### config.mk
export PLATFORM = asap7
export DESIGN_NAME = cue_shot_ctrl
export DESIGN_NICKNAME = d
export VERILOG_FILES = /design/src/rtl/cue_pkg.sv /design/src/rtl/frame_tick_div.sv /design/src/rtl/cue_shot_ctrl.sv
export SDC_FILE = /design/constraint.sdc
export NUM_CORES = 1
export LEC_CHECK = 0
export ABC_CLOCK_PERIOD_IN_PS = 1095
export BUFFER_PORTS_ARGS = -buffer_cell BUFx2_ASAP7_75t_R
export CAP_MARGIN = 20
export CORE_ASPECT_RATIO = 1.75
export CORE_MARGIN = 2.5
export CORE_UTILIZATION = 55
export CORNER = WC
export CTS_CLUSTER_DIAMETER = 5
export DETAILED_ROUTE_END_ITERATION = 10
export GPL_ROUTABILITY_DRIVEN = 0
export HOLD_SLACK_MARGIN = 5.0
export MAX_ROUTING_LAYER = M5
export PLACE_DENSITY = 0.85
export REMOVE_ABC_BUFFERS = 1
export SETUP_SLACK_MARGIN = 2.0
export SLEW_MARGIN = 5
export SYNTH_ARGS = -nofsm -noshare
export SYNTH_HDL_FRONTEND = slang
export SYNTH_SLANG_ARGS = --single-unit
### constraint.sdc
# times in ps, capacitances in fF
create_clock -name clk -period 1095 [get_ports clk]
set_clock_uncertainty 10 [all_clocks]
set_input_delay 219 -clock clk [delete_from_list [all_inputs] [get_ports clk]]
set_output_delay 219 -clock clk [all_outputs]
set_load 1 [all_outputs]
### src/rtl/cue_pkg.sv
// Shared types and constants for the cue shot controller.
package cue_pkg;

    localparam int unsigned NUM_DIRS = 16;
    localparam int unsigned AIM_W    = 4;
    localparam int unsigned POWER_W  = 6;
    localparam int unsigned VEL_W    = 11;
    localparam int unsigned PROD_W   = 14;

    typedef enum logic [2:0] {
        StIdle,
        StAim,
        StCharge,
        StFire,
        StMoving
    } cue_state_e;

    // round(64*cos(i*22.5 deg))
    localparam logic signed [7:0] COS_LUT [NUM_DIRS] = '{
        8'sd64,  8'sd59,  8'sd45,  8'sd24,  8'sd0,   -8'sd24, -8'sd45, -8'sd59,
        -8'sd64, -8'sd59, -8'sd45, -8'sd24, 8'sd0,   8'sd24,  8'sd45,  8'sd59
    };

    // -round(64*sin(i*22.5 deg)); screen Y grows downward
    localparam logic signed [7:0] NEGSIN_LUT [NUM_DIRS] = '{
        8'sd0,   -8'sd24, -8'sd45, -8'sd59, -8'sd64, -8'sd59, -8'sd45, -8'sd24,
        8'sd0,   8'sd24,  8'sd45,  8'sd59,  8'sd64,  8'sd59,  8'sd45,  8'sd24
    };

    // power * coef at 14-bit signed, arithmetic shift (floor), truncated to VEL_W
    function automatic logic signed [VEL_W-1:0] shot_velocity(
        input logic [POWER_W-1:0] power,
        input logic signed [7:0]  coef,
        input int unsigned        shift
    );
        logic signed [PROD_W-1:0] p_s;
        logic signed [PROD_W-1:0] c_s;
        logic signed [PROD_W-1:0] prod;
        logic signed [PROD_W-1:0] shifted;
        p_s     = $signed({8'd0, power});
        c_s     = $signed({{6{coef[7]}}, coef});
        prod    = p_s * c_s;
        shifted = prod >>> shift;
        return shifted[VEL_W-1:0];
    endfunction

endpackage

### src/rtl/frame_tick_div.sv
// Counts frame pulses while enabled and emits a one-cycle tick every N frames.
module frame_tick_div #(
    parameter int unsigned N = 4
) (
    input  logic clk,
    input  logic resetN,
    input  logic en_i,
    input  logic sof_i,
    output logic tick_o
);

    localparam int unsigned CntW = (N > 1) ? $clog2(N) : 1;
    localparam logic [CntW-1:0] CntLast = CntW'(N - 1);

    logic [CntW-1:0] cnt_q, cnt_d;

    // Next count and tick; disabling clears the count
    always_comb begin
        cnt_d  = cnt_q;
        tick_o = 1'b0;
        if (!en_i) begin
            cnt_d = '0;
        end else if (sof_i) begin
            if (cnt_q == CntLast) begin
                cnt_d  = '0;
                tick_o = 1'b1;
            end else begin
                cnt_d = cnt_q + CntW'(1);
            end
        end
    end

    // Frame count register
    always_ff @(posedge clk or negedge resetN) begin
        if (!resetN) cnt_q <= '0;
        else         cnt_q <= cnt_d;
    end

endmodule

### src/rtl/cue_shot_ctrl.sv
// Cue ball shot controller: aim, charge, fire a velocity write, wait for the ball to stop.
module cue_shot_ctrl
    import cue_pkg::*;
#(
    parameter int unsigned INITIAL_ANGLE   = 0,
    parameter int unsigned MAX_POWER       = 63,
    parameter int unsigned AIM_FRAMES      = 4,
    parameter int unsigned CHARGE_FRAMES   = 2,
    parameter int unsigned VELOCITY_SHIFT  = 2,
    parameter int unsigned MIN_MOVE_FRAMES = 2
) (
    input  logic                     clk,
    input  logic                     resetN,
    input  logic                     startOfFrame,
    input  logic                     ballStopped,
    input  logic                     keyLeft,
    input  logic                     keyRight,
    input  logic                     keyShoot,
    output logic                     velocityWriteEnable,
    output logic signed [VEL_W-1:0]  outVelocityX,
    output logic signed [VEL_W-1:0]  outVelocityY,
    output logic [AIM_W-1:0]         aimAngle,
    output logic [POWER_W-1:0]       shotPower,
    output logic                     cueVisible,
    output logic [7:0]               shotCount
);

    localparam logic [AIM_W-1:0]   InitAim = AIM_W'(INITIAL_ANGLE);
    localparam logic [POWER_W-1:0] MaxPow  = POWER_W'(MAX_POWER);
    localparam logic [7:0]         MinMove = 8'(MIN_MOVE_FRAMES);

    cue_state_e              state_q, state_d;
    logic [AIM_W-1:0]        aim_q, aim_d;
    logic [POWER_W-1:0]      power_q, power_d;
    logic                    vwe_q, vwe_d;
    logic signed [VEL_W-1:0] vx_q, vx_d;
    logic signed [VEL_W-1:0] vy_q, vy_d;
    logic [7:0]              count_q, count_d;
    logic [7:0]              move_q, move_d;
    logic                    cue_q, cue_d;
    logic                    shoot_q;

    logic aim_en, aim_tick;
    logic charge_en, charge_tick;
    logic shoot_rise;

    assign aim_en     = (state_q == StAim) && (keyLeft ^ keyRight);
    assign charge_en  = (state_q == StCharge);
    assign shoot_rise = keyShoot & ~shoot_q;

    frame_tick_div #(
        .N (AIM_FRAMES)
    ) u_aim_div (
        .clk    (clk),
        .resetN (resetN),
        .en_i   (aim_en),
        .sof_i  (startOfFrame),
        .tick_o (aim_tick)
    );

    frame_tick_div #(
        .N (CHARGE_FRAMES)
    ) u_charge_div (
        .clk    (clk),
        .resetN (resetN),
        .en_i   (charge_en),
        .sof_i  (startOfFrame),
        .tick_o (charge_tick)
    );

    // Next-state and registered-output logic
    always_comb begin
        state_d = state_q;
        aim_d   = aim_q;
        power_d = power_q;
        vwe_d   = 1'b0;
        vx_d    = vx_q;
        vy_d    = vy_q;
        count_d = count_q;
        move_d  = move_q;
        case (state_q)
            StIdle: begin
                if (startOfFrame && ballStopped) state_d = StAim;
            end
            StAim: begin
                if (aim_tick) begin
                    aim_d = keyLeft ? aim_q + AIM_W'(1) : aim_q - AIM_W'(1);
                end
                if (shoot_rise) begin
                    state_d = StCharge;
                    power_d = '0;
                end
            end
            StCharge: begin
                // Release wins over a coincident charge tick
                if (!keyShoot) begin
                    state_d = (power_q != '0) ? StFire : StAim;
                end else if (charge_tick && (power_q < MaxPow)) begin
                    power_d = power_q + POWER_W'(1);
                end
            end
            StFire: begin
                vwe_d   = 1'b1;
                vx_d    = shot_velocity(power_q, COS_LUT[aim_q], VELOCITY_SHIFT);
                vy_d    = shot_velocity(power_q, NEGSIN_LUT[aim_q], VELOCITY_SHIFT);
                count_d = count_q + 8'd1;
                power_d = '0;
                move_d  = '0;
                state_d = StMoving;
            end
            StMoving: begin
                if (startOfFrame) begin
                    if ((move_q >= MinMove) && ballStopped) begin
                        state_d = StAim;
                    end else if (move_q != 8'hFF) begin
                        move_d = move_q + 8'd1;
                    end
                end
            end
            default: state_d = StIdle;
        endcase
        cue_d = (state_d == StAim) || (state_d == StCharge);
    end

    // State and output registers
    always_ff @(posedge clk or negedge resetN) begin
        if (!resetN) begin
            state_q <= StIdle;
            aim_q   <= InitAim;
            power_q <= '0;
            vwe_q   <= 1'b0;
            vx_q    <= '0;
            vy_q    <= '0;
            count_q <= '0;
            move_q  <= '0;
            cue_q   <= 1'b0;
            shoot_q <= 1'b0;
        end else begin
            state_q <= state_d;
            aim_q   <= aim_d;
            power_q <= power_d;
            vwe_q   <= vwe_d;
            vx_q    <= vx_d;
            vy_q    <= vy_d;
            count_q <= count_d;
            move_q  <= move_d;
            cue_q   <= cue_d;
            shoot_q <= keyShoot;
        end
    end

    assign velocityWriteEnable = vwe_q;
    assign outVelocityX        = vx_q;
    assign outVelocityY        = vy_q;
    assign aimAngle            = aim_q;
    assign shotPower           = power_q;
    assign cueVisible          = cue_q;
    assign shotCount           = count_q;

endmodule

Yosys cells after proc, flatten, opt, wreduce, memory -nomap -nowiden
Memory sizes are Yosys's and may differ from the RTL's.
Index checks and enable logic that the tools add are counted.
{"block": "word_totals", "out_inout_bits": 42, "regBits": 57, "romBits": 256, "input_bits": 7, "wordCells": 91, "memories": 2}
{"memory": "(no name shown)", "words": 16, "width": 8, "rd": 1, "rd_clocked_by_memory_dff": 0, "wr": 0, "line_no": "cue_shot_ctrl.sv:105", "text": "vy_d = shot_velocity(power_q, NEGSIN_LUT[aim_q], VELOCITY_SHIFT);"}
{"memory": "(no name shown)", "words": 16, "width": 8, "rd": 1, "rd_clocked_by_memory_dff": 0, "wr": 0, "line_no": "cue_shot_ctrl.sv:104", "text": "vx_d = shot_velocity(power_q, COS_LUT[aim_q], VELOCITY_SHIFT);"}
{"block": "classes", "mux": 33, "n_bitwise": 4, "magnitude_cmp": 3, "n_eq_ne": 16, "n_reduce_logical": 12, "addsub": 7, "n_mul": 2}
{"cell": "$mux 8", "n": 7}
{"cell": "$mul 7x8->13", "n": 2}
{"cell": "$mux 6", "n": 3}
{"cell": "$pmux 6 s3", "n": 1}
{"cell": "$add 8x1->8 const B", "n": 2}
{"cell": "$ne 2x2->1 const B", "n": 8}
{"cell": "$pmux 8 s2", "n": 1}
{"cell": "$mux 3", "n": 5}
{"cell": "$pmux 3 s5", "n": 1}
{"cell": "$mux 1", "n": 10}
{"cell": "$eq 3x2->1 const B", "n": 3}
{"cell": "$ge 8x2->1 const B", "n": 1}
{"cell": "$mux 2", "n": 4}
{"cell": "$ne 8x8->1 const B", "n": 1}
{"cell": "$reduce_and 4->1", "n": 2}
{"cell": "$add 6x1->6 const B", "n": 1}
{"cell": "$eq 3x1->1 const B", "n": 2}
{"cell": "$lt 6x6->1 const B", "n": 1}
{"cell": "$reduce_bool 6->1", "n": 1}
{"cell": "$ge 5x5->1 const B", "n": 1}
{"cell": "$not 4->5", "n": 1}
{"cell": "$add 4x1->4 const B", "n": 1}
{"cell": "$logic_and 1x1->1", "n": 4}
{"cell": "$mux 4", "n": 1}
{"cell": "13 further kinds", "n": 13}

Longest topological paths before layout
Gate-level depths: netlist (run 1).
{"block": "logic_depth", "depth_word": 7, "depth_mapped": 23, "ltp_nobuf": 22}

Hierarchy
A second synthesis (run 1) with hierarchy kept.
{"block": "unflattened", "cells_unflattened": 786, "area_unflattened_um2": 97.132}
{"mod": "cue_shot_ctrl", "instances": 1, "area_per_inst_um2": 94.653, "cells_each": 768}
{"mod": "frame_tick_div (u_aim_div)", "instances": 1, "area_per_inst_um2": 1.589, "cells_each": 12}
{"mod": "frame_tick_div (u_charge_div)", "instances": 1, "area_per_inst_um2": 0.889, "cells_each": 6}

Least setup slack after synthesis (run 1)
No wires, ideal clock.
{"block": "synth_timing", "path_kind": "register to register", "from": "register aim_q[1] (netlist: aimAngle[1])", "to": "register vy_q[9] (netlist: outVelocityY[9])", "slack_ps": -52.6, "path_stages_with_launch": 21, "setup_ps": 34.2, "arrival_ps": 1103.4, "n_path_buf": 2, "cell_sequence": "DFFASRHQNx1 -> BUFx3 -> XNOR2x2 -> INVx1 -> OA21x2 -> OA22x2 -> BUFx2 -> OR2x2 -> FAx1 -> XNOR2x2 -> FAx1 -> INVx1 -> FAx1 -> INVx1 -> FAx1 -> MAJx2 -> MAJx2 -> MAJx2 -> MAJx2 -> XNOR2x2 -> OA21x2"}
{"block": "synth_between", "elab_chain_len": 5}
{"element": "start: declaration", "line_no": "cue_shot_ctrl.sv:33", "text": "logic [AIM_W-1:0] aim_q, aim_d;"}
{"element": "start signal: assignment", "line_no": "cue_shot_ctrl.sv:129", "text": "aim_q <= InitAim;"}
{"element": "start signal: assignment", "line_no": "cue_shot_ctrl.sv:140", "text": "aim_q <= aim_d;"}
{"element": "$not 4->5 (not written as such)", "line_no": "cue_shot_ctrl.sv:105"}
{"element": "$mem_v2 16x8"}
{"element": "$mux 8 (not written as such) (2 in a row)", "line_no": "cue_shot_ctrl.sv:105"}
{"element": "$mul 7x8->13", "line_no": "cue_pkg.sv:42", "text": "prod = p_s * c_s;"}
{"element": "end signal: assignment", "line_no": "cue_shot_ctrl.sv:144", "text": "vy_q <= vy_d;"}
{"element": "end: declaration", "line_no": "cue_shot_ctrl.sv:37", "text": "logic signed [VEL_W-1:0] vy_q, vy_d;"}
No other way between the ends. The select of a mux whose other input is x is not followed.
A chain may end at the register's enable or synchronous reset.

Final worst setup path (run 1)
{"block": "layout_timing", "from": "register aim_q[2] (netlist: aimAngle[2])", "to": "register vx_q[8] (netlist: outVelocityX[8])"}
{"block": "layout_between", "elab_chain_len": 5}
{"element": "$not 4->5 (not written as such)", "line_no": "cue_shot_ctrl.sv:104"}
{"element": "$mem_v2 16x8"}
{"element": "$mux 8 (not written as such) (2 in a row)", "line_no": "cue_shot_ctrl.sv:104"}
{"element": "$mul 7x8->13", "line_no": "cue_pkg.sv:42"}
{"element": "end signal: assignment", "line_no": "cue_shot_ctrl.sv:143", "text": "vx_q <= vx_d;"}
{"element": "end: declaration", "line_no": "cue_shot_ctrl.sv:36", "text": "logic signed [VEL_W-1:0] vx_q, vx_d;"}
No other way between the ends. The select of a mux whose other input is x is not followed.

==> flow_results.xml, run 1 <==
<?xml version="1.0" encoding="UTF-8"?>
<metrics>
  <group name="layout">
    <metric name="most-common-layout-cells" unit="">INVx1, BUFx2, NOR2x1, DFFASRHQNx1, TIEHIx1</metric>
    <metric name="layout-drive-gt1-share" unit="%">41.1</metric>
    <metric name="finish.cell_count_without_fillers" unit="">1022</metric>
    <metric name="antenna_diode_count" unit="">0</metric>
    <metric name="fillCellCount" unit="">877</metric>
    <metric name="most_common_cell_after_layout_fill_and_taps_aside" unit="">INVx1</metric>
    <metric name="design_area" unit="um^2">108</metric>
    <metric name="area.growth.synth_to_final" unit="%">13.6</metric>
    <metric name="final_net_count" unit="">941</metric>
  </group>
  <group name="detailed_routing">
    <metric name="route.detailed.drc" unit="">0</metric>
    <metric name="dr_wl_cell" unit="um">1.80</metric>
    <metric name="ant_nets" unit="">0</metric>
    <metric name="route.final.wire_length" unit="um">1840</metric>
    <metric name="via_per_inst" unit="">6.58</metric>
    <metric name="vias" unit="">6727</metric>
    <metric name="drtPass1Iterations" unit="">4</metric>
    <metric name="drt_first_iter_violations" unit="">171</metric>
  </group>
  <group name="timing">
    <metric name="period_minus_slack" unit="ps">1072</metric>
    <metric name="rsz0062_at_grt" unit="">yes</metric>
    <metric name="timing.final.hold_violations" unit="">0</metric>
    <metric name="post-route-worst-setup-slack" unit="ps">23.1</metric>
    <metric name="final_min_period_over_clock_period" unit="%">97.9</metric>
    <metric name="maxSlewViolCount" unit="">0</metric>
    <metric name="setup-violations-final" unit="">0</metric>
    <metric name="timing.slew.headroom" unit="%">23.2</metric>
    <metric name="timing.fmax" unit="MHz">933</metric>
    <metric name="worst_slew_pin_slew" unit="ps">246</metric>
    <metric name="finalSetupTns" unit="ps">0</metric>
  </group>
  <group name="global_routing">
    <metric name="vias_in_the_first_global_route" unit="">6321</metric>
    <metric name="grt_util_all_layers" unit="%">8.57</metric>
    <metric name="maximum_number_of_pins_on_one_net_before_global_route_repair" unit="">38</metric>
    <metric name="grt_first_pass_wirelength" unit="um">2990</metric>
    <metric name="grt_overflow_total" unit="">0</metric>
  </group>
  <group name="floorplanning">
    <metric name="die-height" unit="um">22.4</metric>
    <metric name="top_level_ports" unit="">49</metric>
    <metric name="chipWidth" unit="um">14.9</metric>
    <metric name="fp-row-count" unit="">63</metric>
    <metric name="start_util" unit="%">56.6</metric>
    <metric name="placeableCoreArea" unit="um^2">168</metric>
    <metric name="die_area" unit="um^2">335</metric>
  </group>
  <group name="yosys">
    <metric name="synth_top_area_cell" unit="">DFFASRHQNx1</metric>
    <metric name="synth_sequential_area_ratio" unit="%">22.7</metric>
    <metric name="synth_comb_area_leader" unit="">simple AND/OR/NAND/NOR gates</metric>
    <metric name="synth_area_leaders" unit="">DFFASRHQNx1, FAx1, XNOR2x2</metric>
    <metric name="syn-mean-instance-area" unit="um^2">0.125</metric>
    <metric name="synth_largest_type_area_fraction" unit="%">22.7</metric>
    <metric name="area_share_of_fa_ha_maj_cells_after_synthesis" unit="%">12.7</metric>
    <metric name="synthSimpleGateAreaFrac" unit="%">23.6</metric>
    <metric name="synthCells" unit="">762</metric>
    <metric name="synthDistinctLibCells" unit="">42</metric>
    <metric name="post_synth_instance_area" unit="um^2">95.1</metric>
    <metric name="synth-compound-area-share" unit="%">17.2</metric>
    <metric name="synth.ff_latch_count" unit="">57</metric>
    <metric name="xor_and_xnor_area_share_after_synthesis" unit="%">14.9</metric>
    <metric name="yosysWarningCount" unit="">1</metric>
  </group>
  <group name="setup_path">
    <metric name="cp_max_fo" unit="">11</metric>
    <metric name="cp.arrival" unit="ps">1124</metric>
    <metric name="critical_path.cell_chain" unit="">BUFx6f, OA211x2, AO221x2, OR2x2, FAx1, XOR2x2, FAx1, INVx1, FAx1, INVx1, FAx1, MAJx2, MAJx2, MAJx2, MAJx2, XNOR2x2, OA21x2</metric>
    <metric name="timing.critical_path.from_type" unit="">flip-flop</metric>
    <metric name="path_buf_inv" unit="">3</metric>
    <metric name="criticalPathCategory" unit="">flip-flop to flip-flop</metric>
    <metric name="critical_path_required" unit="ps">1147</metric>
    <metric name="worstSetupEndpointType" unit="">flip-flop</metric>
    <metric name="worst_path_largest_cell_delay" unit="ps">120</metric>
    <metric name="timing.critical_path.slowest_stage_cell" unit="">DFFASRHQNx1</metric>
    <metric name="top_family_by_delay_on_critical_path" unit="">adder cells</metric>
  </group>
  <group name="placement">
    <metric name="dp_hpwl" unit="um">1500</metric>
    <metric name="buffer_ports.inserted" unit="">48</metric>
    <metric name="dpl.cell_count" unit="">984</metric>
    <metric name="detailed_place.area" unit="um^2">104</metric>
    <metric name="detailedPlace.worstSlack" unit="ps">-9.72</metric>
  </group>
  <group name="cts">
    <metric name="numClockSinks" unit="">57</metric>
    <metric name="max-clock-path-buffers" unit="">2</metric>
    <metric name="cts_tree" unit="">done</metric>
    <metric name="cts_root_buffer" unit="">BUFx4</metric>
    <metric name="h-tree-depth" unit="">3</metric>
    <metric name="clkLatencyLatePin" unit="ps">93</metric>
    <metric name="cts_inserted_buffers" unit="">9</metric>
    <metric name="worst_setup_hold_path_clk_slew" unit="ps">34</metric>
  </group>
  <group name="power">
    <metric name="irDropWorstVdd" unit="mV">1.03</metric>
    <metric name="pwr_density_cell" unit="nW/um^2">2200</metric>
    <metric name="post-layout-total-power" unit="W">0.000237</metric>
    <metric name="power.leakage" unit="nW">1440</metric>
  </group>
  <group name="run_status">
    <metric name="status" unit="">finished, final reports clean</metric>
  </group>
  <group name="job">
    <metric name="maxCapViolations" unit="">0</metric>
  </group>
  <group name="hold_path">
    <metric name="worstHoldPathType" unit="">flip-flop to flip-flop</metric>
  </group>
</metrics>
==> final timing paths <==
| path | cells past startpoint | end | slack, ps | startpoint |
|---|---|---|---|---|
| max | 17 | outVelocityX[8] | 23 | aimAngle[2] |
| min | 1 | outVelocityX[10] | 76 | outVelocityX[10] |
| max reg2reg | 17 | outVelocityX[8] | 23 | aimAngle[2] |
| min reg2reg | 1 | outVelocityX[10] | 76 | outVelocityX[10] |
| max in group asynchronous | 2 | outVelocityX[9] | 774 | resetN |
| min in group asynchronous | 1 | u_charge_div.cnt_q | 134 | resetN |
==> report_power, final <==
part | switching [W] | leakage [nW] | total, W | internal [W]
registers | 0.0000132 | 126 | 0.0000772 | 0.0000639
logic | 0.0000593 | 1290 | 0.000122 | 0.0000617
clock network | 0.0000212 | 28.6 | 0.0000381 | 0.0000168
==> what timing repair did <==
action                                 CTS  global route
endpoints found under the hold margin    0             0
setup buffers                            4            18
pin swaps                                3            15
setup endpoints to repair                3             6
hold buffers                             0             0
gates resized for setup                  0             8
==> cells by family (layout without fill, tap and decap cells) <==
kind of cell	Yosys count	count (layout)
other cells	1	57
xor+xnor	88	88
flops	57	57
fa+ha+maj	68	68
compound gates	146	146
simple gates	247	247
buf+inv	155	233
==> synth_stat cells <==
cell,n
INVx1,106
NOR2x1,61
DFFASRHQNx1,57
XNOR2x2,46
OA21x2,44
FAx1,43
OR2x2,40
XOR2x2,37
BUFx2,36
AO21x1,35
NAND2x1,33
AND2x2,32
AND3x1,31
MAJx2,25
OR3x1,24
OAI21x1,16
AND4x1,9
AO22x1,9
AO221x1,8
AO32x1,8
AOI21x1,7
AOI211x1,6
BUFx3,5
OA211x2,5
INVx2,4
OR4x1,4
XNOR2x1,4
AND2x4,3
AND5x1,3
AOI22x1,3
BUFx6f,2
NOR2x2,2
NOR3x1,2
OA22x2,2
OAI22x1,2
OR5x1,2
AOI221x1,1
BUFx4f,1
INVx3,1
NAND2x2,1
TIEHIx1,1
XOR2x1,1
==> flip-flops by register name (all words and copies together) (netlist names) <==
register and flops:
aimAngle 4, u_aim_div.cnt_q 2, cueVisible 1, shotPower 6, state_q 3, move_q 8
outVelocityY 11, u_charge_div.cnt_q 1, velocityWriteEnable 1, shoot_q 1, shotCount 8, outVelocityX 11
==> per-stage QoR <==
stage	utilization, %	hold slack, ps
finish	64.3	75.6
floorplan	-	70.9
global placement	62.0	74.6
detailed placement	62.0	76.6
global route	64.3	77.8
CTS	63.3	76.1
==> area by class of cell <==
type | instances | area, um^2 | share of cell area [%]
Multi-Input combinational cell | 549 | 65.1 | 60.2
Sequential cell | 57 | 21.6 | 20.0
Timing Repair Buffer | 106 | 8.25 | 7.64
Inverter | 111 | 5.00 | 4.63
Tap cell | 126 | 3.67 | 3.40
Tie cell | 57 | 2.49 | 2.31
Clock buffer | 10 | 1.09 | 1.01
Clock inverter | 6 | 0.831 | 0.769
==> metal layers <==
layer	GRT usage [%]	wire length [um]	share of wire, %	vias to the layer above
M7	-	0	0	-
M6	-	0	0	0
M5	1.57	37	2.0	0
M4	1.25	129	7.0	31
M3	15.9	1080	59	321
M2	12.6	595	32	3804
M1	-	-	-	2571
Power figures use the tool's default switching activity.
==> run 2: changes to the inputs <==
--- a/config.mk
+++ b/config.mk
@@ -23,4 +23,6 @@
 export SLEW_MARGIN = 5
 export SYNTH_ARGS = -nofsm -noshare
 export SYNTH_HDL_FRONTEND = slang
+export SYNTH_HIERARCHICAL = 1
+export SYNTH_MINIMUM_KEEP_SIZE = 0
 export SYNTH_SLANG_ARGS = --single-unit
==> run 2 against run 1 <==
Maximum frequency shrank 0.59%; synthesized cell count grew 3.1%; via count rose by 2.0%; critical path type unchanged; highest routed layer unchanged; core utilization fell by 0.16 points; first-iteration DRC count decreased by 4.7%; sequential share of layout area shrank 0.48 points; die area increased by 1.5%.
==> flow_results.xml, run 2 <==
<?xml version="1.0" encoding="UTF-8"?>
<metrics>
  <group name="detailed_routing">
    <metric name="route.m4.wl" unit="um">154</metric>
    <metric name="vias" unit="">6860</metric>
    <metric name="drt_first_iter_violations" unit="">163</metric>
    <metric name="route.final.wire_length" unit="um">1940</metric>
    <metric name="route.m3.wl" unit="um">1150</metric>
    <metric name="via_per_inst" unit="">6.48</metric>
    <metric name="drtPass1Iterations" unit="">3</metric>
    <metric name="ant_nets" unit="">0</metric>
    <metric name="dr.max_layer_used" unit="">M5</metric>
    <metric name="dr_wl_cell" unit="um">1.83</metric>
    <metric name="route.detailed.drc" unit="">0</metric>
    <metric name="drt-m2-wl" unit="um">603</metric>
  </group>
  <group name="setup_path">
    <metric name="cp.arrival" unit="ps">1132</metric>
    <metric name="critical_path_required" unit="ps">1148</metric>
    <metric name="worstReg2RegEnd" unit="">outVelocityX[9]</metric>
    <metric name="regToRegStartpoint" unit="">aimAngle[3]</metric>
    <metric name="criticalPathCategory" unit="">flip-flop to flip-flop</metric>
    <metric name="cell_count_of_the_worst_reg_to_reg_path" unit="">20</metric>
    <metric name="timing.critical_path.from_type" unit="">flip-flop</metric>
    <metric name="worstSetupEndpointType" unit="">flip-flop</metric>
    <metric name="ff2ff_setup_slack" unit="ps">17</metric>
    <metric name="cp_max_fo" unit="">11</metric>
  </group>
  <group name="layout">
    <metric name="final_net_count" unit="">971</metric>
    <metric name="multi_input_comb_area" unit="um^2">66.0</metric>
    <metric name="antenna_diode_count" unit="">0</metric>
    <metric name="fillCellCount" unit="">874</metric>
    <metric name="area.growth.synth_to_final" unit="%">13.9</metric>
    <metric name="register_area" unit="um^2">21.6</metric>
    <metric name="most-common-layout-cells" unit="">INVx1, BUFx2, NOR2x1</metric>
    <metric name="finish.cell_count_without_fillers" unit="">1058</metric>
    <metric name="layout-drive-gt1-share" unit="%">42.4</metric>
  </group>
  <group name="power">
    <metric name="power.switching" unit="W">0.0000756</metric>
    <metric name="power.clock.fraction" unit="%">19.6</metric>
    <metric name="power.leakage" unit="nW">1540</metric>
    <metric name="pwr_density_cell" unit="nW/um^2">1820</metric>
    <metric name="combinationalPowerShare" unit="%">46.2</metric>
    <metric name="pwr-share-seq" unit="%">34.2</metric>
    <metric name="switching_power_share_of_the_total" unit="%">37.5</metric>
    <metric name="irDropWorstVdd" unit="mV">1.24</metric>
    <metric name="power_report.internal_total" unit="W">0.000125</metric>
  </group>
  <group name="timing">
    <metric name="timing.slew.headroom" unit="%">38.8</metric>
    <metric name="timing.fmax" unit="MHz">927</metric>
    <metric name="timing.final.hold_violations" unit="">0</metric>
    <metric name="worst_slew_pin_slew" unit="ps">196</metric>
    <metric name="maxSlewViolCount" unit="">0</metric>
    <metric name="fin_hold_ws" unit="ps">75.5</metric>
    <metric name="finalSetupTns" unit="ps">0</metric>
    <metric name="final_min_period_over_clock_period" unit="%">98.5</metric>
    <metric name="rsz0062_at_grt" unit="">yes</metric>
    <metric name="post-route-worst-setup-slack" unit="ps">16.7</metric>
    <metric name="period_minus_slack" unit="ps">1078</metric>
    <metric name="setup-violations-final" unit="">0</metric>
  </group>
  <group name="yosys">
    <metric name="post-synth-top-count-cell" unit="">INVx1</metric>
    <metric name="synthCells" unit="">786</metric>
    <metric name="synthSimpleGateAreaFrac" unit="%">26.4</metric>
    <metric name="synth_comb_area_leader" unit="">simple AND/OR/NAND/NOR gates</metric>
    <metric name="ys.flop_type" unit="">DFFASRHQNx1</metric>
    <metric name="synth_async_sr_flop_share" unit="%">100</metric>
    <metric name="syn-mean-instance-area" unit="um^2">0.124</metric>
    <metric name="most_numerous_cell_types_in_the_synthesized_netlist" unit="">INVx1, NOR2x1, DFFASRHQNx1, XNOR2x2, OA21x2</metric>
    <metric name="synthDistinctLibCells" unit="">43</metric>
    <metric name="synth_sequential_area_ratio" unit="%">22.2</metric>
    <metric name="synth-compound-area-share" unit="%">14.1</metric>
    <metric name="yosysWarningCount" unit="">34</metric>
    <metric name="area_share_of_fa_ha_maj_cells_after_synthesis" unit="%">12.1</metric>
    <metric name="synth_top_area_cell" unit="">DFFASRHQNx1</metric>
    <metric name="synth.ff_latch_count" unit="">57</metric>
    <metric name="post_synth_instance_area" unit="um^2">97.1</metric>
    <metric name="synth_area_leaders" unit="">DFFASRHQNx1, XNOR2x2, FAx1</metric>
    <metric name="xor_and_xnor_area_share_after_synthesis" unit="%">15.1</metric>
    <metric name="synth_largest_type_area_fraction" unit="%">22.2</metric>
  </group>
  <group name="cts">
    <metric name="cts_inserted_buffers" unit="">9</metric>
    <metric name="cts_tree" unit="">done</metric>
    <metric name="cts_root_buffer" unit="">BUFx4</metric>
    <metric name="clkLatencyLatePin" unit="ps">93</metric>
    <metric name="worst_setup_hold_path_clk_slew" unit="ps">37</metric>
    <metric name="max-clock-path-buffers" unit="">2</metric>
    <metric name="h-tree-depth" unit="">3</metric>
    <metric name="cts_hold_repair.buffers" unit="">0</metric>
    <metric name="numClockSinks" unit="">57</metric>
  </group>
  <group name="run_status">
    <metric name="status" unit="">finished, final reports clean</metric>
  </group>
  <group name="placement">
    <metric name="buffer_ports.inserted" unit="">48</metric>
    <metric name="detailedPlace.worstSlack" unit="ps">-24.6</metric>
    <metric name="dpl.cell_count" unit="">1011</metric>
    <metric name="dp_hpwl" unit="um">1550</metric>
  </group>
  <group name="hold_path">
    <metric name="holdCritStartpoint" unit="">outVelocityY[10]</metric>
    <metric name="hold_end" unit="">outVelocityY[10]</metric>
    <metric name="worstHoldPathType" unit="">flip-flop to flip-flop</metric>
    <metric name="hold_path_cell_cnt" unit="">1</metric>
  </group>
  <group name="floorplanning">
    <metric name="start_util" unit="%">56.3</metric>
    <metric name="placeableCoreArea" unit="um^2">173</metric>
    <metric name="fp-row-count" unit="">64</metric>
    <metric name="die-height" unit="um">22.6</metric>
    <metric name="chipWidth" unit="um">15.0</metric>
    <metric name="top_level_ports" unit="">49</metric>
    <metric name="die_area" unit="um^2">340</metric>
  </group>
  <group name="global_routing">
    <metric name="vias_in_the_first_global_route" unit="">6492</metric>
    <metric name="grt_first_pass_wirelength" unit="um">3090</metric>
    <metric name="grt_util_all_layers" unit="%">8.89</metric>
    <metric name="maximum_number_of_pins_on_one_net_before_global_route_repair" unit="">31</metric>
    <metric name="grt_overflow_total" unit="">0</metric>
  </group>
  <group name="job">
    <metric name="maxCapViolations" unit="">0</metric>
  </group>
</metrics>
[run 2: cell families (layout without fill, tap and decap cells)]
logic type | Yosys count | after routing
adder cells (fa/ha/maj) | 68 | 68
other | 3 | 57
AND/OR/NAND/NOR | 276 | 276
buffers and inverters | 167 | 257
XOR/XNOR | 91 | 91
flip-flops | 57 | 57
AO/OA/AOI/OAI | 124 | 124
[run 2: final cells by class]
| cell class | instances | area share [%] |
|---|---|---|
| inverters | 115 | 4.64 |
| flip-flops and latches | 57 | 19.5 |
| well taps | 128 | 3.37 |
| clock inverters | 5 | 0.395 |
| tie cells | 57 | 2.25 |
| clock buffers | 11 | 1.20 |
| multi-input cells | 559 | 59.6 |
| repair buffers | 126 | 8.97 |
[run 2: stage by stage]
stage / power [W] / instance area (um^2) / utilization, %
after floorplan: 0.000139 / 95.0 / -
after global placement: 0.000162 / 106 / 61.4
after detailed placement: 0.000163 / 106 / 61.4
after CTS: 0.000203 / 108 / 62.7
after global routing: 0.000211 / 111 / 64.1
final: 0.000202 / 111 / 64.1
[run 2: worst max-delay path: stages (launching register included)]
cell and delay, ps:
DFFASRHQNx1 116, BUFx6f 46, XOR2x2 62, AND3x1 48
NOR2x1 25, BUFx6f 38, NOR2x2 20, FAx1 86
BUFx3 48, XNOR2x2 48, FAx1 56, INVx1 30
FAx1 76, BUFx3 39, MAJx2 46, MAJx2 45
MAJx2 48, MAJx2 46, MAJx2 44, XNOR2x2 44
AO21x1 26
[run 2: power groups by stage]
stage               Sequential, W  Combinational (W)  Clock [W]
global route            0.0000700          0.0000992  0.0000413
global placement        0.0000697          0.0000925          0
CTS                     0.0000689          0.0000939  0.0000398
finish                  0.0000690          0.0000934  0.0000396
floorplan               0.0000710          0.0000684          0
detailed placement      0.0000699          0.0000934          0
[run 2: timing repair]
action,4_1_cts,5_1_grt
cloned,0,2
setup endpoints to repair,3,5
pin swaps,4,31
setup buffers,6,23
gates resized for setup,0,14
[run 2: per-layer routing]
layer / vias to the layer above / track usage (%)
M3: 347 / 16.4
M7: - / -
M4: 34 / 1.59
M6: 0 / -
M5: 0 / 1.44
M1: 2660 / -
M2: 3819 / 13.1
[run 2: worst max path at each step]
stage                     start         endpoint  slack, ps  depth (start not counted)
floorplan           aimAngle[0]  outVelocityY[9]       -215                         19
global placement    aimAngle[3]  outVelocityY[9]          3                         17
detailed placement  aimAngle[3]  outVelocityY[9]        -25                         17
CTS                 aimAngle[1]  outVelocityY[9]         -5                         16
global route        aimAngle[3]  outVelocityY[9]        -11                         19
finish              aimAngle[3]  outVelocityX[9]         17                         20
==> run 3: changes to the inputs <==
--- a/config.mk
+++ b/config.mk
@@ -12,9 +12,9 @@
 export CORE_MARGIN = 2.5
 export CORE_UTILIZATION = 55
 export CORNER = WC
-export CTS_CLUSTER_DIAMETER = 5
 export DETAILED_ROUTE_END_ITERATION = 10
 export GPL_ROUTABILITY_DRIVEN = 0
+export GPL_TIMING_DRIVEN = 0
 export HOLD_SLACK_MARGIN = 5.0
 export MAX_ROUTING_LAYER = M5
 export PLACE_DENSITY = 0.85
@@ -23,6 +23,4 @@
 export SLEW_MARGIN = 5
 export SYNTH_ARGS = -nofsm -noshare
 export SYNTH_HDL_FRONTEND = slang
-export SYNTH_HIERARCHICAL = 1
-export SYNTH_MINIMUM_KEEP_SIZE = 0
 export SYNTH_SLANG_ARGS = --single-unit
==> run 3 against run 2 <==
The run now ends with setup timing unresolved; die area fell by 1.5%; core utilization rose by 2.5 points; flip-flop and latch count did not move; power up 19%; register-to-register slack lost 21 ps; design area is 1.2% higher; sequential power grew 16%; clock-buffer cell count down 1; worst setup slack got worse by 21 ps; worst hold slack worse by 1.4 ps; global-route usage is essentially flat; critical path type unchanged; largest power group unchanged.
==> flow_results.xml, run 3 (synthesized netlist as in run 1, its figures left out) <==
<?xml version="1.0" encoding="UTF-8"?>
<metrics>
  <group name="placement">
    <metric name="dpl.cell_count" unit="">973</metric>
    <metric name="dp_hpwl" unit="um">1460</metric>
    <metric name="detailedPlace.worstSlack" unit="ps">-206</metric>
    <metric name="buffer_ports.inserted" unit="">48</metric>
    <metric name="detailed_place.area" unit="um^2">105</metric>
  </group>
  <group name="floorplanning">
    <metric name="die-height" unit="um">22.4</metric>
    <metric name="start_util" unit="%">56.6</metric>
    <metric name="top_level_ports" unit="">49</metric>
    <metric name="fp-row-count" unit="">63</metric>
    <metric name="chipWidth" unit="um">14.9</metric>
    <metric name="die_area" unit="um^2">335</metric>
    <metric name="placeableCoreArea" unit="um^2">168</metric>
  </group>
  <group name="cts">
    <metric name="numClockSinks" unit="">57</metric>
    <metric name="cts_inserted_buffers" unit="">9</metric>
    <metric name="max-clock-path-buffers" unit="">2</metric>
    <metric name="cts_root_buffer" unit="">BUFx4</metric>
    <metric name="cts_tree" unit="">done</metric>
    <metric name="h-tree-depth" unit="">3</metric>
    <metric name="worst_setup_hold_path_clk_slew" unit="ps">33</metric>
    <metric name="clkLatencyLatePin" unit="ps">93</metric>
  </group>
  <group name="timing">
    <metric name="worst_slew_pin_slew" unit="ps">281</metric>
    <metric name="rsz0062_at_grt" unit="">yes</metric>
    <metric name="timing.slew.headroom" unit="%">12.2</metric>
    <metric name="setup-violations-final" unit="">1</metric>
    <metric name="period_minus_slack" unit="ps">1099</metric>
    <metric name="post-route-worst-setup-slack" unit="ps">-3.98</metric>
    <metric name="fin_hold_ws" unit="ps">74.1</metric>
    <metric name="timing.fmax" unit="MHz">910</metric>
    <metric name="timing.final.hold_violations" unit="">0</metric>
    <metric name="maxSlewViolCount" unit="">0</metric>
    <metric name="final_min_period_over_clock_period" unit="%">100</metric>
  </group>
  <group name="detailed_routing">
    <metric name="dr.max_layer_used" unit="">M5</metric>
    <metric name="route.m3.wl" unit="um">1090</metric>
    <metric name="via_per_inst" unit="">6.64</metric>
    <metric name="route.detailed.drc" unit="">0</metric>
    <metric name="dr_wl_cell" unit="um">1.80</metric>
    <metric name="route.final.wire_length" unit="um">1890</metric>
    <metric name="vias" unit="">6969</metric>
    <metric name="drtPass1Iterations" unit="">4</metric>
    <metric name="route.m4.wl" unit="um">157</metric>
    <metric name="drt-m2-wl" unit="um">602</metric>
    <metric name="ant_nets" unit="">0</metric>
    <metric name="drt_first_iter_violations" unit="">119</metric>
  </group>
  <group name="setup_path">
    <metric name="cp.arrival" unit="ps">1150</metric>
    <metric name="path_buf_inv" unit="">6</metric>
    <metric name="cp_max_fo" unit="">5</metric>
    <metric name="worstSetupEndpointType" unit="">flip-flop</metric>
    <metric name="top_family_by_delay_on_critical_path" unit="">adder cells</metric>
    <metric name="criticalPathCategory" unit="">flip-flop to flip-flop</metric>
    <metric name="worst_path_largest_cell_delay" unit="ps">95</metric>
    <metric name="timing.critical_path.slowest_stage_cell" unit="">DFFASRHQNx1</metric>
    <metric name="critical_path.cell_chain" unit="">BUFx3, XNOR2x2, INVx2, AND3x1, AOI21x1, BUFx2, NAND2x1, OR2x2, XNOR2x2, XOR2x2, FAx1, INVx1, FAx1, INVx1, FAx1, INVx1, FAx1, MAJx2, MAJx2, MAJx2, MAJx2, XNOR2x2, OA21x2</metric>
    <metric name="critical_path_required" unit="ps">1146</metric>
    <metric name="timing.critical_path.from_type" unit="">flip-flop</metric>
  </group>
  <group name="run_status">
    <metric name="failed_checks" unit="">setup timing</metric>
    <metric name="status" unit="">finished with violations</metric>
  </group>
  <group name="layout">
    <metric name="register_area" unit="um^2">21.6</metric>
    <metric name="most-common-layout-cells" unit="">INVx1, BUFx2, NOR2x1, DFFASRHQNx1, TIEHIx1</metric>
    <metric name="antenna_diode_count" unit="">0</metric>
    <metric name="fillCellCount" unit="">819</metric>
    <metric name="final_net_count" unit="">969</metric>
    <metric name="layout-drive-gt1-share" unit="%">43.1</metric>
    <metric name="finish.cell_count_without_fillers" unit="">1050</metric>
    <metric name="area.growth.synth_to_final" unit="%">17.7</metric>
    <metric name="multi_input_comb_area" unit="um^2">65.2</metric>
    <metric name="most_common_cell_after_layout_fill_and_taps_aside" unit="">INVx1</metric>
    <metric name="design_area" unit="um^2">112</metric>
  </group>
  <group name="hold_path">
    <metric name="worstHoldPathType" unit="">flip-flop to flip-flop</metric>
  </group>
  <group name="power">
    <metric name="post-layout-total-power" unit="W">0.000241</metric>
    <metric name="irDropWorstVdd" unit="mV">1.18</metric>
    <metric name="pwr_density_cell" unit="nW/um^2">2150</metric>
    <metric name="power.leakage" unit="nW">1590</metric>
  </group>
  <group name="global_routing">
    <metric name="grt_util_all_layers" unit="%">8.91</metric>
    <metric name="grt_overflow_total" unit="">0</metric>
    <metric name="grt_first_pass_wirelength" unit="um">3120</metric>
    <metric name="maximum_number_of_pins_on_one_net_before_global_route_repair" unit="">30</metric>
    <metric name="vias_in_the_first_global_route" unit="">6560</metric>
  </group>
  <group name="job">
    <metric name="maxCapViolations" unit="">0</metric>
  </group>
</metrics>
==> run 3: cell count changes in the layout (fill, tap and decap cells not counted), sizes merged, moves of 5 or more <==
cell,change
AO22,+8
AO221,+6
BUF,+7
NAND2,-5
OR2,+6
OR3,-8
OR4,-7
XNOR2,-14
XOR2,+11
==> run 3: path summary, 6_finish.rpt <==
kind / from / depth (start not counted) / endpoint / slack, ps
worst min register to register: outVelocityY[10] / 1 / outVelocityY[10] / 74
max in group asynchronous: resetN / 3 / shotCount[1] / 824
min in group asynchronous: resetN / 1 / outVelocityY[2] / 112
worst min-delay path: outVelocityY[10] / 1 / outVelocityY[10] / 74
worst max-delay path: aimAngle[1] / 23 / outVelocityY[9] / -4
worst max register to register: aimAngle[1] / 23 / outVelocityY[9] / -4
==> run 3: layout make-up <==
type,instances,area share [%]
Clock buffer,10,1.00
Clock inverter,6,0.443
Inverter,111,4.47
Multi-Input combinational cell,549,58.2
Sequential cell,57,19.3
Tap cell,126,3.28
Tie cell,57,2.23
Timing Repair Buffer,134,11.1
==> run 3: routing by layer <==
| layer | global-route usage [%] | vias to the layer above |
|---|---|---|
| M1 | - | 2627 |
| M2 | 13.3 | 3924 |
| M3 | 16.1 | 379 |
| M4 | 1.63 | 39 |
| M5 | 1.70 | 0 |
| M6 | - | 0 |
| M7 | - | - |
==> run 3: stage by stage <==
| stage | TNS, ps | util [%] |
|---|---|---|
| global route | -84.2 | 66.6 |
| detailed placement | -1694 | 62.5 |
| global placement | -1828 | 60.2 |
| CTS | -1.91 | 65.4 |
| finish | -3.98 | 66.6 |
| floorplan | -501 | - |
==> run 3: power by group <==
part           switching [W]  internal (W)
clock              0.0000192     0.0000166
combinational      0.0000575     0.0000661
sequential         0.0000157     0.0000640
total              0.0000924      0.000147
==> run 3: timing repair <==
| action | in CTS | in global routing |
|---|---|---|
| pin swaps | 19 | 28 |
| resized for setup | 5 | 5 |
| hold buffers | 0 | 0 |
| hold endpoints to repair | 0 | 0 |
| endpoints found under the setup margin | 15 | 7 |
| setup buffers | 38 | 23 |
